`src/rtl/timing3.sv`:
```
// timing3 - bus slot sequencer for the 16 MHz system clock.
//
// Each bus slot is two clk_16_i cycles (phase 0, phase 1); NUM_SLOTS slots
// make a frame and bus ownership rotates round-robin through them. All
// enables are registered, change only on slot boundaries and are held for
// both cycles of their slot. Inputs that steer a slot are taken from the
// last cycle (phase 1) of the slot before it.
//
// A 4-bit frame counter runs 0..div, with div taken from cpu_div_i at each
// frame boundary; only the frame where counter == div grants the CPU.
//
// Optional build macro: TIMING3_SPI_BORROW_EN
//   defined   - CPU_SLOT of a frame without a CPU grant serves SPI instead
//   undefined - that slot stays idle
//
//   phase | meaning
//   0     | first half of a slot, clk_8_o low
//   1     | second half, clk_8_o high, inputs sampled for the next slot

module timing3 #(
    parameter int                   NUM_SLOTS       = 8,
    parameter logic [NUM_SLOTS-1:0] SPI_SLOT_MASK   = {{(NUM_SLOTS-1){1'b0}}, 1'b1},
    parameter int                   VIDEO_RAM_SLOT  = 1,
    parameter int                   VIDEO_ROM_SLOT  = 2,
    parameter int                   CPU_SLOT        = NUM_SLOTS - 1,
    parameter int                   CPU_SELECT_LEAD = 1
) (
    input  logic                         clk_16_i,
    input  logic                         reset_n_i,
    output logic                         clk_8_o,
    output logic                         clk_cpu_o,
    output logic [$clog2(NUM_SLOTS)-1:0] slot_o,
    input  logic [3:0]                   cpu_div_i,
    input  logic                         spi_valid_i,
    output logic                         spi_enable_o,
    output logic                         spi_ready_o,
    output logic                         video_ram_enable_o,
    output logic                         video_rom_enable_o,
    input  logic                         cpu_valid_i,
    output logic                         cpu_select_o,
    output logic                         cpu_enable_o
);

    localparam int SW   = $clog2(NUM_SLOTS);
    localparam int NPOW = 1 << SW;

    // Slot lookup tables padded to a power of two so any slot index is legal.
    function automatic logic [NPOW-1:0] range_mask(input int lo, input int hi);
        logic [NPOW-1:0] m;
        m = '0;
        for (int i = 0; i < NPOW; i++) begin
            if (i >= lo && i <= hi) m[i] = 1'b1;
        end
        return m;
    endfunction

    function automatic logic [NPOW-1:0] spi_map();
        logic [NPOW-1:0] m;
        m = '0;
        for (int i = 0; i < NUM_SLOTS; i++) begin
            m[i] = SPI_SLOT_MASK[i];
        end
        return m;
    endfunction

    localparam logic [NPOW-1:0] RAM_M = range_mask(VIDEO_RAM_SLOT, VIDEO_RAM_SLOT);
    localparam logic [NPOW-1:0] ROM_M = range_mask(VIDEO_ROM_SLOT, VIDEO_ROM_SLOT);
    localparam logic [NPOW-1:0] CPU_M = range_mask(CPU_SLOT, CPU_SLOT);
    localparam logic [NPOW-1:0] WIN_M = range_mask(CPU_SLOT - CPU_SELECT_LEAD, CPU_SLOT);
    localparam logic [NPOW-1:0] SPI_M = spi_map();

    localparam logic [SW-1:0] LAST  = SW'(NUM_SLOTS - 1);
    localparam bit            LEAD0 = (CPU_SELECT_LEAD == 0);

    // Reject slot maps that would hand one slot to two owners.
    if (NUM_SLOTS < 4 || NUM_SLOTS > 16) begin : g_err_num
        $error("timing3: NUM_SLOTS must be within 4..16");
    end
    if (VIDEO_RAM_SLOT < 0 || VIDEO_RAM_SLOT >= NUM_SLOTS ||
        VIDEO_ROM_SLOT < 0 || VIDEO_ROM_SLOT >= NUM_SLOTS ||
        CPU_SLOT < 0 || CPU_SLOT >= NUM_SLOTS) begin : g_err_range
        $error("timing3: slot index out of range");
    end
    if (CPU_SELECT_LEAD < 0 || CPU_SELECT_LEAD > CPU_SLOT) begin : g_err_lead
        $error("timing3: CPU_SELECT_LEAD must be within 0..CPU_SLOT");
    end
    if ((RAM_M & ROM_M) != '0 || (RAM_M & CPU_M) != '0 || (ROM_M & CPU_M) != '0) begin : g_err_ovl
        $error("timing3: video and CPU slots overlap");
    end
    if ((SPI_M & (RAM_M | ROM_M | CPU_M)) != '0) begin : g_err_spi
        $error("timing3: SPI_SLOT_MASK overlaps a video or CPU slot");
    end
    if (((RAM_M | ROM_M) & WIN_M) != '0) begin : g_err_win
        $error("timing3: CPU select window overlaps a video slot");
    end

    logic          phase_q;
    logic [3:0]    frame_cnt_q;
    logic [3:0]    div_q;

    logic          frame_end;
    logic [SW-1:0] slot_nxt;
    logic [3:0]    cnt_nxt;
    logic [3:0]    div_nxt;
    logic          active_nxt;
    logic          spi_nxt;
    logic          sel_nxt;
    logic          en_nxt;

    // Next-slot decode: everything here is only consumed on phase 1 edges.
    always_comb begin
        frame_end = phase_q && (slot_o == LAST);
        slot_nxt  = (slot_o == LAST) ? '0 : slot_o + SW'(1);
        div_nxt   = div_q;
        cnt_nxt   = frame_cnt_q;
        if (frame_end) begin
            div_nxt = cpu_div_i;
            cnt_nxt = (frame_cnt_q >= cpu_div_i) ? 4'd0 : frame_cnt_q + 4'd1;
        end
        active_nxt = (cnt_nxt == div_nxt);
`ifdef TIMING3_SPI_BORROW_EN
        spi_nxt = spi_valid_i & (SPI_M[slot_nxt] | (CPU_M[slot_nxt] & ~active_nxt));
`else
        spi_nxt = spi_valid_i & SPI_M[slot_nxt];
`endif
        sel_nxt = active_nxt & WIN_M[slot_nxt] & cpu_valid_i;
        // With a lead the grant is committed by the select of the slot before,
        // so a late drop of cpu_valid_i cannot cancel a started access.
        if (LEAD0) en_nxt = CPU_M[slot_nxt] & sel_nxt;
        else       en_nxt = CPU_M[slot_nxt] & cpu_select_o;
    end

    // Phase, slot and frame counters.
    always_ff @(posedge clk_16_i) begin
        if (!reset_n_i) begin
            phase_q     <= 1'b0;
            slot_o      <= '0;
            frame_cnt_q <= 4'd0;
            div_q       <= 4'd0;
        end else begin
            phase_q <= ~phase_q;
            if (phase_q) begin
                slot_o      <= slot_nxt;
                frame_cnt_q <= cnt_nxt;
                div_q       <= div_nxt;
            end
        end
    end

    // Slot-rate enables, loaded on the last edge of each slot.
    always_ff @(posedge clk_16_i) begin
        if (!reset_n_i) begin
            spi_enable_o       <= 1'b0;
            spi_ready_o        <= 1'b0;
            video_ram_enable_o <= 1'b0;
            video_rom_enable_o <= 1'b0;
            cpu_select_o       <= 1'b0;
            cpu_enable_o       <= 1'b0;
        end else if (phase_q) begin
            spi_enable_o       <= spi_nxt;
            spi_ready_o        <= spi_enable_o;
            video_ram_enable_o <= RAM_M[slot_nxt];
            video_rom_enable_o <= ROM_M[slot_nxt];
            cpu_select_o       <= sel_nxt;
            cpu_enable_o       <= en_nxt;
        end
    end

    // Bus clock and PHI2, registered so neither can glitch.
    always_ff @(posedge clk_16_i) begin
        if (!reset_n_i) begin
            clk_8_o   <= 1'b0;
            clk_cpu_o <= 1'b0;
        end else begin
            clk_8_o   <= ~phase_q;
            clk_cpu_o <= ~phase_q & cpu_enable_o;
        end
    end

endmodule
```
`config.mk`:
```
export PLATFORM = asap7
export DESIGN_NAME = timing3
export DESIGN_NICKNAME = d
export VERILOG_FILES = /design/src/rtl/timing3.sv
export SDC_FILE = /design/constraint.sdc
export NUM_CORES = 1
export LEC_CHECK = 0
export BUFFER_PORTS_ARGS = -buffer_cell BUFx2_ASAP7_75t_R
export CAP_MARGIN = 0
export CORE_UTILIZATION = 55
export CORNER = TC
export DETAILED_ROUTE_END_ITERATION = 12
export GPL_ROUTABILITY_DRIVEN = 0
export MAX_ROUTING_LAYER = M5
export PLACE_DENSITY = 0.84
export SYNTH_ARGS = -nofsm -noshare
export SYNTH_HDL_FRONTEND = slang
export SYNTH_SLANG_ARGS = --single-unit
```
`constraint.sdc`:
```
# times in ps, capacitances in fF
create_clock -name clk_16_i -period 340 [get_ports clk_16_i]
set_input_delay 17 -clock clk_16_i [delete_from_list [all_inputs] [get_ports clk_16_i]]
set_output_delay 17 -clock clk_16_i [all_outputs]
set_load 2 [all_outputs]
```
==> flow_metrics.tcl, run 1 <==
set metrics [dict create \
    status "finished, final reports clean" \
    worst_ep_required_time_ps 387 \
    hold_viol 0 \
    grt_max_degree 16 \
    powerDensity_nw_per_um2 7450 \
    setup_viol 0 \
    min_from "reset_n_i" \
    switchingPower_mw 0.0298 \
    wl_per_cell_um 1.45 \
    grt_usage_pct 8.82 \
    ys_types 30 \
    drtIter0Drc 13 \
    syn-mean-instance-area_um2 0.126 \
    post-place-ws_ps 57.5 \
    cp-endpoint "cpu_select_o$_SDFFE_PN0P_" \
    dr.pass1.iters 2 \
    pwr-share-clk_pct 33.4 \
    synth_area_um2 14.3 \
    stdcell_area_um2 17.0 \
    final_cells 172 \
    place_inst 166 \
    crit_path_end_kind "flip-flop" \
    startpoint_type "flip-flop" \
    whs_ps 3.12 \
    max_freq_mhz 3500 \
    worstReg2RegStart "slot_o[0]$_SDFFE_PN0P_" \
    p_seq_share_pct 54.7 \
    r2r_setup_slack_ps 54 \
    n_antenna_cell 0 \
    holdCritPathClass "primary input to flip-flop" \
    critPathKind "flip-flop to flip-flop" \
    fp.dieH_um 7.11 \
    cts.sinks 19 \
    power.internal_mw 0.0971 \
    ir_drop_v 0.00463 \
    min_period_ps 286 \
    rsz0062_at_grt "false" \
    synth_fp_nets 122 \
    clk_pin_slew_worst_paths_ps 35 \
    hpwl_um 195 \
    routed-via-count 1049 \
    grt_overflow 0 \
    maxSlewViolCount 0 \
    netlist_instances 114 \
    start_util_pct 58.2 \
    crit_start "slot_o[0]$_SDFFE_PN0P_" \
    clock_skew_ps 4.77 \
    synth_seq_cells 19 \
    root_buffer "BUFx2" \
    worstReg2RegEnd "cpu_select_o$_SDFFE_PN0P_" \
    fin_setup_tns_ps 0 \
    cp_max_fo 14 \
    cts.htree.levels 1 \
    yosysWarnings 1 \
    ant_nets 0 \
    die_x_um 7.11 \
    synthToLayoutAreaGrowth_pct 18.8 \
    rows 18 \
    r2r_cells 7 \
    core-area_um2 24.7 \
    wirelength_um 250 \
    cts_max_path_buffers 2 \
    grt_pass1_wl_um 431 \
    relSlewSlack_pct 80.3 \
    finalCritPeriodShare_pct 84.1 \
    cts_inserted_buffers 3 \
    setup_ws_ps 54.1 \
    ys_seq_area_share_pct 38.6 \
    avgViaCountPerCell 6.10 \
    io_buffers 18 \
    grt_pass1_vias 1066 \
    tightest_slew_ps 62.9 \
    p_comb_share_pct 11.9 \
    cap_violations 0 \
    drive_gt1_share_pct 41.2 \
    pin_count 19 \
    place_area_um2 16.5 \
    arrival_ps 333 \
    switching_share_pct 23.5 \
    cts_tree "built" \
    drcViolationCount 0 \
    clock_latency_ps 47 \
    nNetsFinal 145 \
    dieArea_um2 50.5 \
    p_leak_nw 16.1 \
]
metrics by stage:
step | power (mW) | utilization (%)
2_1_floorplan | 0.0831 | -
3_3_place_gp | 0.0870 | 66.8
3_5_place_dp | 0.0872 | 66.8
4_1_cts | 0.127 | 69.1
5_1_grt | 0.130 | 69.1
6_report | 0.127 | 69.1
Yosys cell counts:
cell      instances  area, µm²
BUFx2             2      0.146
AND5x1            1      0.117
OR5x1             2      0.233
NOR2x1            7      0.612
OA21x2            4      0.408
OAI22x1           1      0.146
OR3x1             3      0.262
AO21x1            9      0.787
OAI21x1           1      0.117
XNOR2x1           2      0.350
OA211x2           4      0.467
DFFHQNx1         19       5.54
AND2x2           10      0.875
MAJx2             1      0.131
AND4x1            3      0.306
OR4x2             1      0.117
AOI211x1          1      0.175
INVx1            18      0.787
NAND2x1           5      0.437
AND3x1            5      0.437
OR2x2             2      0.175
BUFx6f            1      0.146
BUFx3             1     0.0875
BUFx4f            1      0.117
AO32x1            2      0.233
OR4x1             1      0.102
XNOR2x2           3      0.481
AO21x2            1      0.102
AO32x2            1      0.131
XOR2x2            2      0.321
state kept, by name (all words and copies together), names as in the netlist:
| register | flops |
|---|---|
| div_q | 4 |
| frame_cnt_q | 4 |
| slot_o | 3 |
| clk_8_o | 1 |
| clk_cpu_o | 1 |
| cpu_enable_o | 1 |
| cpu_select_o | 1 |
| spi_enable_o | 1 |
| spi_ready_o | 1 |
| video_ram_enable_o | 1 |
| video_rom_enable_o | 1 |
worst max-delay path: stages, from the launching register on:
cell and delay, ps:
DFFHQNx1 80, OR4x2 54, BUFx3 32, AO21x1 29, OAI22x1 15, AO21x1 24
AOI211x1 11, AO32x2 41
area by class of cell:
class	instances	area, µm²
multi-input cells	72	7.52
well taps	36	1.05
inverters	18	0.787
clock buffers	4	0.423
flip-flops and latches	19	5.54
repair buffers	23	1.72
fillers	147	7.63
cell families (layout without fill, tap and decap cells):
group                      after synthesis  after routing  synth area share, %
and+or+nand+nor                         40             40                 25.6
AOI/OAI and AO/OA                       24             24                 17.9
DFF                                     19             19                 38.6
buffers and inverters                   23             45                 8.94
adders and majority gates                1              1                0.915
xor gates and xnor gates                 7              7                 8.03
power groups by stage:
stage                     Combinational [mW]  Clock, mW  Sequential (mW)
after detailed placement              0.0149          0           0.0724
after floorplan                       0.0115          0           0.0716
final                                 0.0152     0.0424           0.0694
after CTS                             0.0153     0.0426           0.0694
after global placement                0.0147          0           0.0723
after global routing                  0.0160     0.0443           0.0695
placed cells by master (no fill, tap or decap), types with 3 or more instances in the layout:
master    count
AND4x1        3
NOR2x1        7
BUFx3         3
OA21x2        4
OA211x2       4
NAND2x1       5
OR3x1         3
AO21x1        9
DFFHQNx1     19
XNOR2x2       3
AND2x2       10
AND3x1        5
BUFx2        23
INVx1        18
per-layer routing:
layer / GRT usage (%) / wire length [µm]
M6: - / 0
M3: 14.2 / 125
M5: 3.50 / 13
M7: - / 0
M4: 2.09 / 21
M2: 13.2 / 89
how the worst min path moves through the flow:
| stage | endpoint | depth (start not counted) | slack (ps) |
|---|---|---|---|
| 2_1_floorplan | clk_8_o$_SDFF_PN0_ | 1 | 25 |
| 3_3_place_gp | spi_enable_o$_SDFFE_PN0P_ | 2 | 44 |
| 3_5_place_dp | spi_enable_o$_SDFFE_PN0P_ | 2 | 45 |
| 4_1_cts | frame_cnt_q[3]$_SDFFE_PN0P_ | 2 | 3 |
| 5_1_grt | frame_cnt_q[3]$_SDFFE_PN0P_ | 2 | 3 |
| 6_report | frame_cnt_q[3]$_SDFFE_PN0P_ | 2 | 3 |
timing repair:
action / 4_1_cts / 5_1_grt
endpoints found under the setup margin: 0 / 0
hold buffers: 2 / 0
setup buffers: 0 / 0
gates resized for setup: 0 / 0
hold endpoints to repair: 2 / 0
Power figures use the tool's default switching activity.
==> run 2, diff against run 1 <==
Clock period 340 ps to 300 ps, I/O delays scaled along.
==> flow_metrics.tcl, run 2 (synthesized netlist as in run 1, its figures left out) <==
set metrics [dict create \
    fin_setup_tns_ps 0 \
    relSlewSlack_pct 83.0 \
    setup_viol 0 \
    gr-usage-m2_pct 14.0 \
    drtIter0Drc 31 \
    r2r_setup_slack_ps 11 \
    maxSlewViolCount 0 \
    drcViolationCount 0 \
    place_inst 169 \
    hold_viol 0 \
    worstReg2RegEnd "cpu_select_o$_SDFFE_PN0P_" \
    arrival_ps 332 \
    critPathKind "flip-flop to flip-flop" \
    min_to "frame_cnt_q[0]$_SDFFE_PN0P_" \
    final_common_cell "BUFx2" \
    synthToLayoutAreaGrowth_pct 19.7 \
    p_comb_share_pct 13.7 \
    nNetsFinal 148 \
    cap_violations 0 \
    drive_gt1_share_pct 42.4 \
    clock_latency_ps 46 \
    cts_max_path_buffers 2 \
    rsz0062_at_grt "false" \
    avgViaCountPerCell 6.05 \
    min_period_ps 289 \
    switching_share_pct 25.0 \
    post-cts-setup-buffers 0 \
    wirelength_um 245 \
    pin_count 19 \
    grt_pass1_wl_um 428 \
    grtUsagem3_pct 13.9 \
    slowest_stage "DFFHQNx1" \
    status "finished, final reports clean" \
    crit_path_end_kind "flip-flop" \
    clock_skew_ps 4.78 \
    n_antenna_cell 0 \
    grt_max_degree 16 \
    path_buf_inv 0 \
    worstReg2RegStart "frame_cnt_q[0]$_SDFFE_PN0P_" \
    layout_common_cells "BUFx2 (24), DFFHQNx1 (19), INVx1 (18), AND2x2 (10), AO21x1 (9)" \
    dr.pass1.iters 2 \
    stdcell_area_um2 17.2 \
    root_buffer "BUFx2" \
    final_cells 175 \
    r2r_cells 6 \
    start_util_pct 58.2 \
    cts_inserted_buffers 3 \
    dieArea_um2 50.5 \
    place_area_um2 16.7 \
    cts_hold_buf 2 \
    grt_usage_pct 8.50 \
    grtUsagem4_pct 1.59 \
    cts.htree.levels 1 \
    grt_pass1_vias 1022 \
    crit_chain "OA211x2 -> OR4x1 -> AO21x2 -> AND2x2 -> XNOR2x1 -> AO32x2" \
    whs_ps 1.86 \
    pwr-share-clk_pct 27.6 \
    reg_top3 "div_q (4), frame_cnt_q (4), slot_o (3)" \
    fp.dieH_um 7.11 \
    gr-max-usage-layer "M2" \
    cp_top_family "compound AO/OA/AOI/OAI gates" \
    holdCritPathClass "primary input to flip-flop" \
    tightest_slew_ps 54.5 \
    ant_nets 0 \
    ir_drop_v 0.00455 \
    min_delay_path_depth 2 \
    total_power_mw 0.133 \
    startpoint_type "flip-flop" \
    cp_max_fo 6 \
    cts.sinks 19 \
    cts_resized 0 \
    max_freq_mhz 3470 \
    hpwl_um 193 \
    worst_ep_required_time_ps 343 \
    wl_per_cell_um 1.40 \
    die_x_um 7.11 \
    p_seq_share_pct 58.6 \
    powerDensity_nw_per_um2 7760 \
    power.internal_mw 0.0999 \
    switchingPower_mw 0.0333 \
    routed-via-count 1059 \
    slowest_delay_ps 72 \
    min_from "reset_n_i" \
    fillers 120 \
    io_buffers 18 \
    p_leak_nw 16.4 \
    cts_tree "built" \
    clk_pin_slew_worst_paths_ps 35 \
    finalCritPeriodShare_pct 96.2 \
    grt_overflow 0 \
    core-area_um2 24.7 \
    rows 18 \
]
run 2: cell count changes in the layout (fill, tap and decap cells not counted), sizes merged:
cell	delta
BUF	+3
run 2: worst max path at each step:
| stage | startpoint | endpoint | slack (ps) | cells after the start |
|---|---|---|---|---|
| floorplan | slot_o[2]$_SDFFE_PN0P_ | cpu_select_o$_SDFFE_PN0P_ | 25 | 7 |
| global placement | frame_cnt_q[0]$_SDFFE_PN0P_ | cpu_select_o$_SDFFE_PN0P_ | 26 | 6 |
| detailed placement | frame_cnt_q[0]$_SDFFE_PN0P_ | cpu_select_o$_SDFFE_PN0P_ | 20 | 6 |
| CTS | frame_cnt_q[0]$_SDFFE_PN0P_ | cpu_select_o$_SDFFE_PN0P_ | 15 | 6 |
| global route | frame_cnt_q[0]$_SDFFE_PN0P_ | cpu_select_o$_SDFFE_PN0P_ | 10 | 6 |
| finish | frame_cnt_q[0]$_SDFFE_PN0P_ | cpu_select_o$_SDFFE_PN0P_ | 11 | 6 |
run 2: final cells by class:
class / count / area (µm²) / share of cell area, %
repair buffers: 26 / 1.98 / 11.5
well taps: 36 / 1.05 / 6.11
inverters: 18 / 0.787 / 4.58
multi-input cells: 72 / 7.52 / 43.8
clock buffers: 4 / 0.292 / 1.70
flip-flops and latches: 19 / 5.54 / 32.3
run 2: routing by layer:
| layer | vias to the layer above | routed length, µm |
|---|---|---|
| M1 | 429 | - |
| M2 | 556 | 98 |
| M3 | 61 | 123 |
| M4 | 13 | 15 |
| M5 | 0 | 8 |
| M6 | 0 | 0 |
| M7 | - | 0 |
run 2: stage by stage:
step / util (%) / setup slack, ps
after floorplan: - / 24.9
after global routing: 69.6 / 9.54
after detailed placement: 67.8 / 20.4
after global placement: 67.8 / 25.5
after CTS: 69.6 / 15.5
final: 69.6 / 11.4
run 2: power groups by stage:
stage	clock [mW]	combinational (mW)	sequential [mW]
floorplan	0	0.0130	0.0811
global placement	0	0.0178	0.0815
detailed placement	0	0.0179	0.0815
CTS	0.0370	0.0184	0.0782
global route	0.0391	0.0192	0.0783
finish	0.0368	0.0183	0.0781
==> run 3, diff against run 2 <==
Settings changed: REMOVE_ABC_BUFFERS set to 1.
==> flow_metrics.tcl, run 3 (synthesized netlist as in run 1, its figures left out) <==
set metrics [dict create \
    status "finished, final reports clean" \
    rsz0062_at_grt "false" \
    dieArea_um2 50.5 \
    critPathKind "flip-flop to flip-flop" \
    multiInputGateArea_um2 7.52 \
    grt_max_degree 16 \
    rows 18 \
    cts_tree "built" \
    p_comb_share_pct 14.3 \
    relSlewSlack_pct 84.3 \
    cap_violations 0 \
    fp.dieH_um 7.11 \
    topRoutingLayerUsed "M5" \
    power.internal_mw 0.101 \
    pin_count 19 \
    synthToLayoutAreaGrowth_pct 20.9 \
    cts_hold_buf 1 \
    wl_per_cell_um 1.44 \
    clock_skew_ps 4.10 \
    routed-via-count 1043 \
    core-area_um2 24.7 \
    p_seq_share_pct 58.0 \
    grt_overflow 0 \
    slowest_delay_ps 69 \
    cts.htree.levels 1 \
    switchingPower_mw 0.0338 \
    drt-m2-wl_um 102 \
    nNetsFinal 150 \
    min_period_ps 279 \
    cp_max_fo 6 \
    dr_wl_m4_um 18 \
    grt_usage_pct 9.01 \
    max_freq_mhz 3580 \
    layout_common_cells "BUFx2 (24), DFFHQNx1 (19), INVx1 (18), AND2x2 (10), AO21x1 (9)" \
    startpoint_type "flip-flop" \
    cts_resized 0 \
    clk_pin_slew_worst_paths_ps 34 \
    min_from "reset_n_i" \
    crit_path_end_kind "flip-flop" \
    post-cts-setup-buffers 0 \
    avgViaCountPerCell 5.89 \
    worstReg2RegStart "frame_cnt_q[0]$_SDFFE_PN0P_" \
    io_buffers 18 \
    powerDensity_nw_per_um2 7750 \
    stdcell_area_um2 17.4 \
    crit_chain "OA211x2 -> OR4x1 -> AO21x2 -> AND2x2 -> XNOR2x1 -> AO32x2" \
    holdCritPathClass "primary input to flip-flop" \
    grt_pass1_wl_um 449 \
    path_buf_inv 0 \
    ant_nets 0 \
    ir_drop_v 0.00463 \
    p_leak_nw 16.7 \
    cp_top_family "compound AO/OA/AOI/OAI gates" \
    drcViolationCount 0 \
    switching_share_pct 25.2 \
    wirelength_um 255 \
    wl_m3_um 122 \
    reg_top3 "div_q (4), frame_cnt_q (4), slot_o (3)" \
    slowest_stage "DFFHQNx1" \
    cts_inserted_buffers 3 \
    die_x_um 7.11 \
    clock_latency_ps 47 \
    drtIter0Drc 51 \
    drive_gt1_share_pct 43.3 \
    n_antenna_cell 0 \
    root_buffer "BUFx2" \
    worst_ep_required_time_ps 348 \
    setup_viol 0 \
    cts_max_path_buffers 2 \
    hold_viol 0 \
    maxSlewViolCount 0 \
    place_area_um2 16.9 \
    start_util_pct 58.2 \
    post-place-ws_ps 24.7 \
    setup_ws_ps 20.9 \
    finalCritPeriodShare_pct 93.0 \
    crit_start "frame_cnt_q[0]$_SDFFE_PN0P_" \
    grt_pass1_vias 1085 \
    fin_setup_tns_ps 0 \
    final_common_cell "BUFx2" \
    fillers 127 \
    cts.sinks 19 \
    tightest_slew_ps 50.2 \
    seq_area_um2 5.54 \
    pwr-share-clk_pct 27.7 \
    dr.pass1.iters 3 \
    hpwl_um 200 \
    arrival_ps 327 \
]
## run 3: routing by layer
metal  up-vias  global-route usage (%)
M4          15                    1.50
M7           -                       -
M5           0                    2.99
M2         545                    15.0
M1         433                       -
M6           0                       -
M3          50                    14.1
## run 3: area by class of cell
cell class,count,share of cell area (%)
clock buffer,4,1.68
inverter,18,4.54
timing repair buffer,28,12.4
tap,36,6.05
multi-input combinational,72,43.4
sequential,19,31.9
## run 3: power by group through the flow
stage	combinational, mW	sequential [mW]	clock, mW
floorplan	0.00980	0.0826	0
global placement	0.0187	0.0812	0
detailed placement	0.0188	0.0813	0
CTS	0.0191	0.0779	0.0373
global route	0.0203	0.0780	0.0389
finish	0.0192	0.0779	0.0373
## run 3: final timing paths
check                                                  to  slack, ps  cells after the start
worst max-delay path            cpu_select_o$_SDFFE_PN0P_         21                      6
worst min-delay path               slot_o[1]$_SDFFE_PN0P_        0.3                      2
worst max register to register  cpu_select_o$_SDFFE_PN0P_         21                      6
worst min register to register  cpu_enable_o$_SDFFE_PN0P_         68                      2
## run 3: through the flow
stage | util [%] | cells | total power [mW] | hold WS, ps
after detailed placement | 68.6 | 171 | 0.100 | 43.2
after floorplan | - | 109 | 0.0924 | 16.9
after global routing | 70.3 | 177 | 0.137 | 1.74
final | 70.3 | 177 | 0.134 | 0.301
after CTS | 70.0 | 176 | 0.134 | 0.0921
after global placement | 68.6 | 171 | 0.0999 | 42.4
## run 3: worst register-to-register path: cells and delay by family (launching register included)
kind / cells / stage delay (ps)
AOI/OAI and AO/OA: 3 / 119
and+or+nand+nor: 2 / 73
xor gates and xnor gates: 1 / 20
DFF: 1 / 69
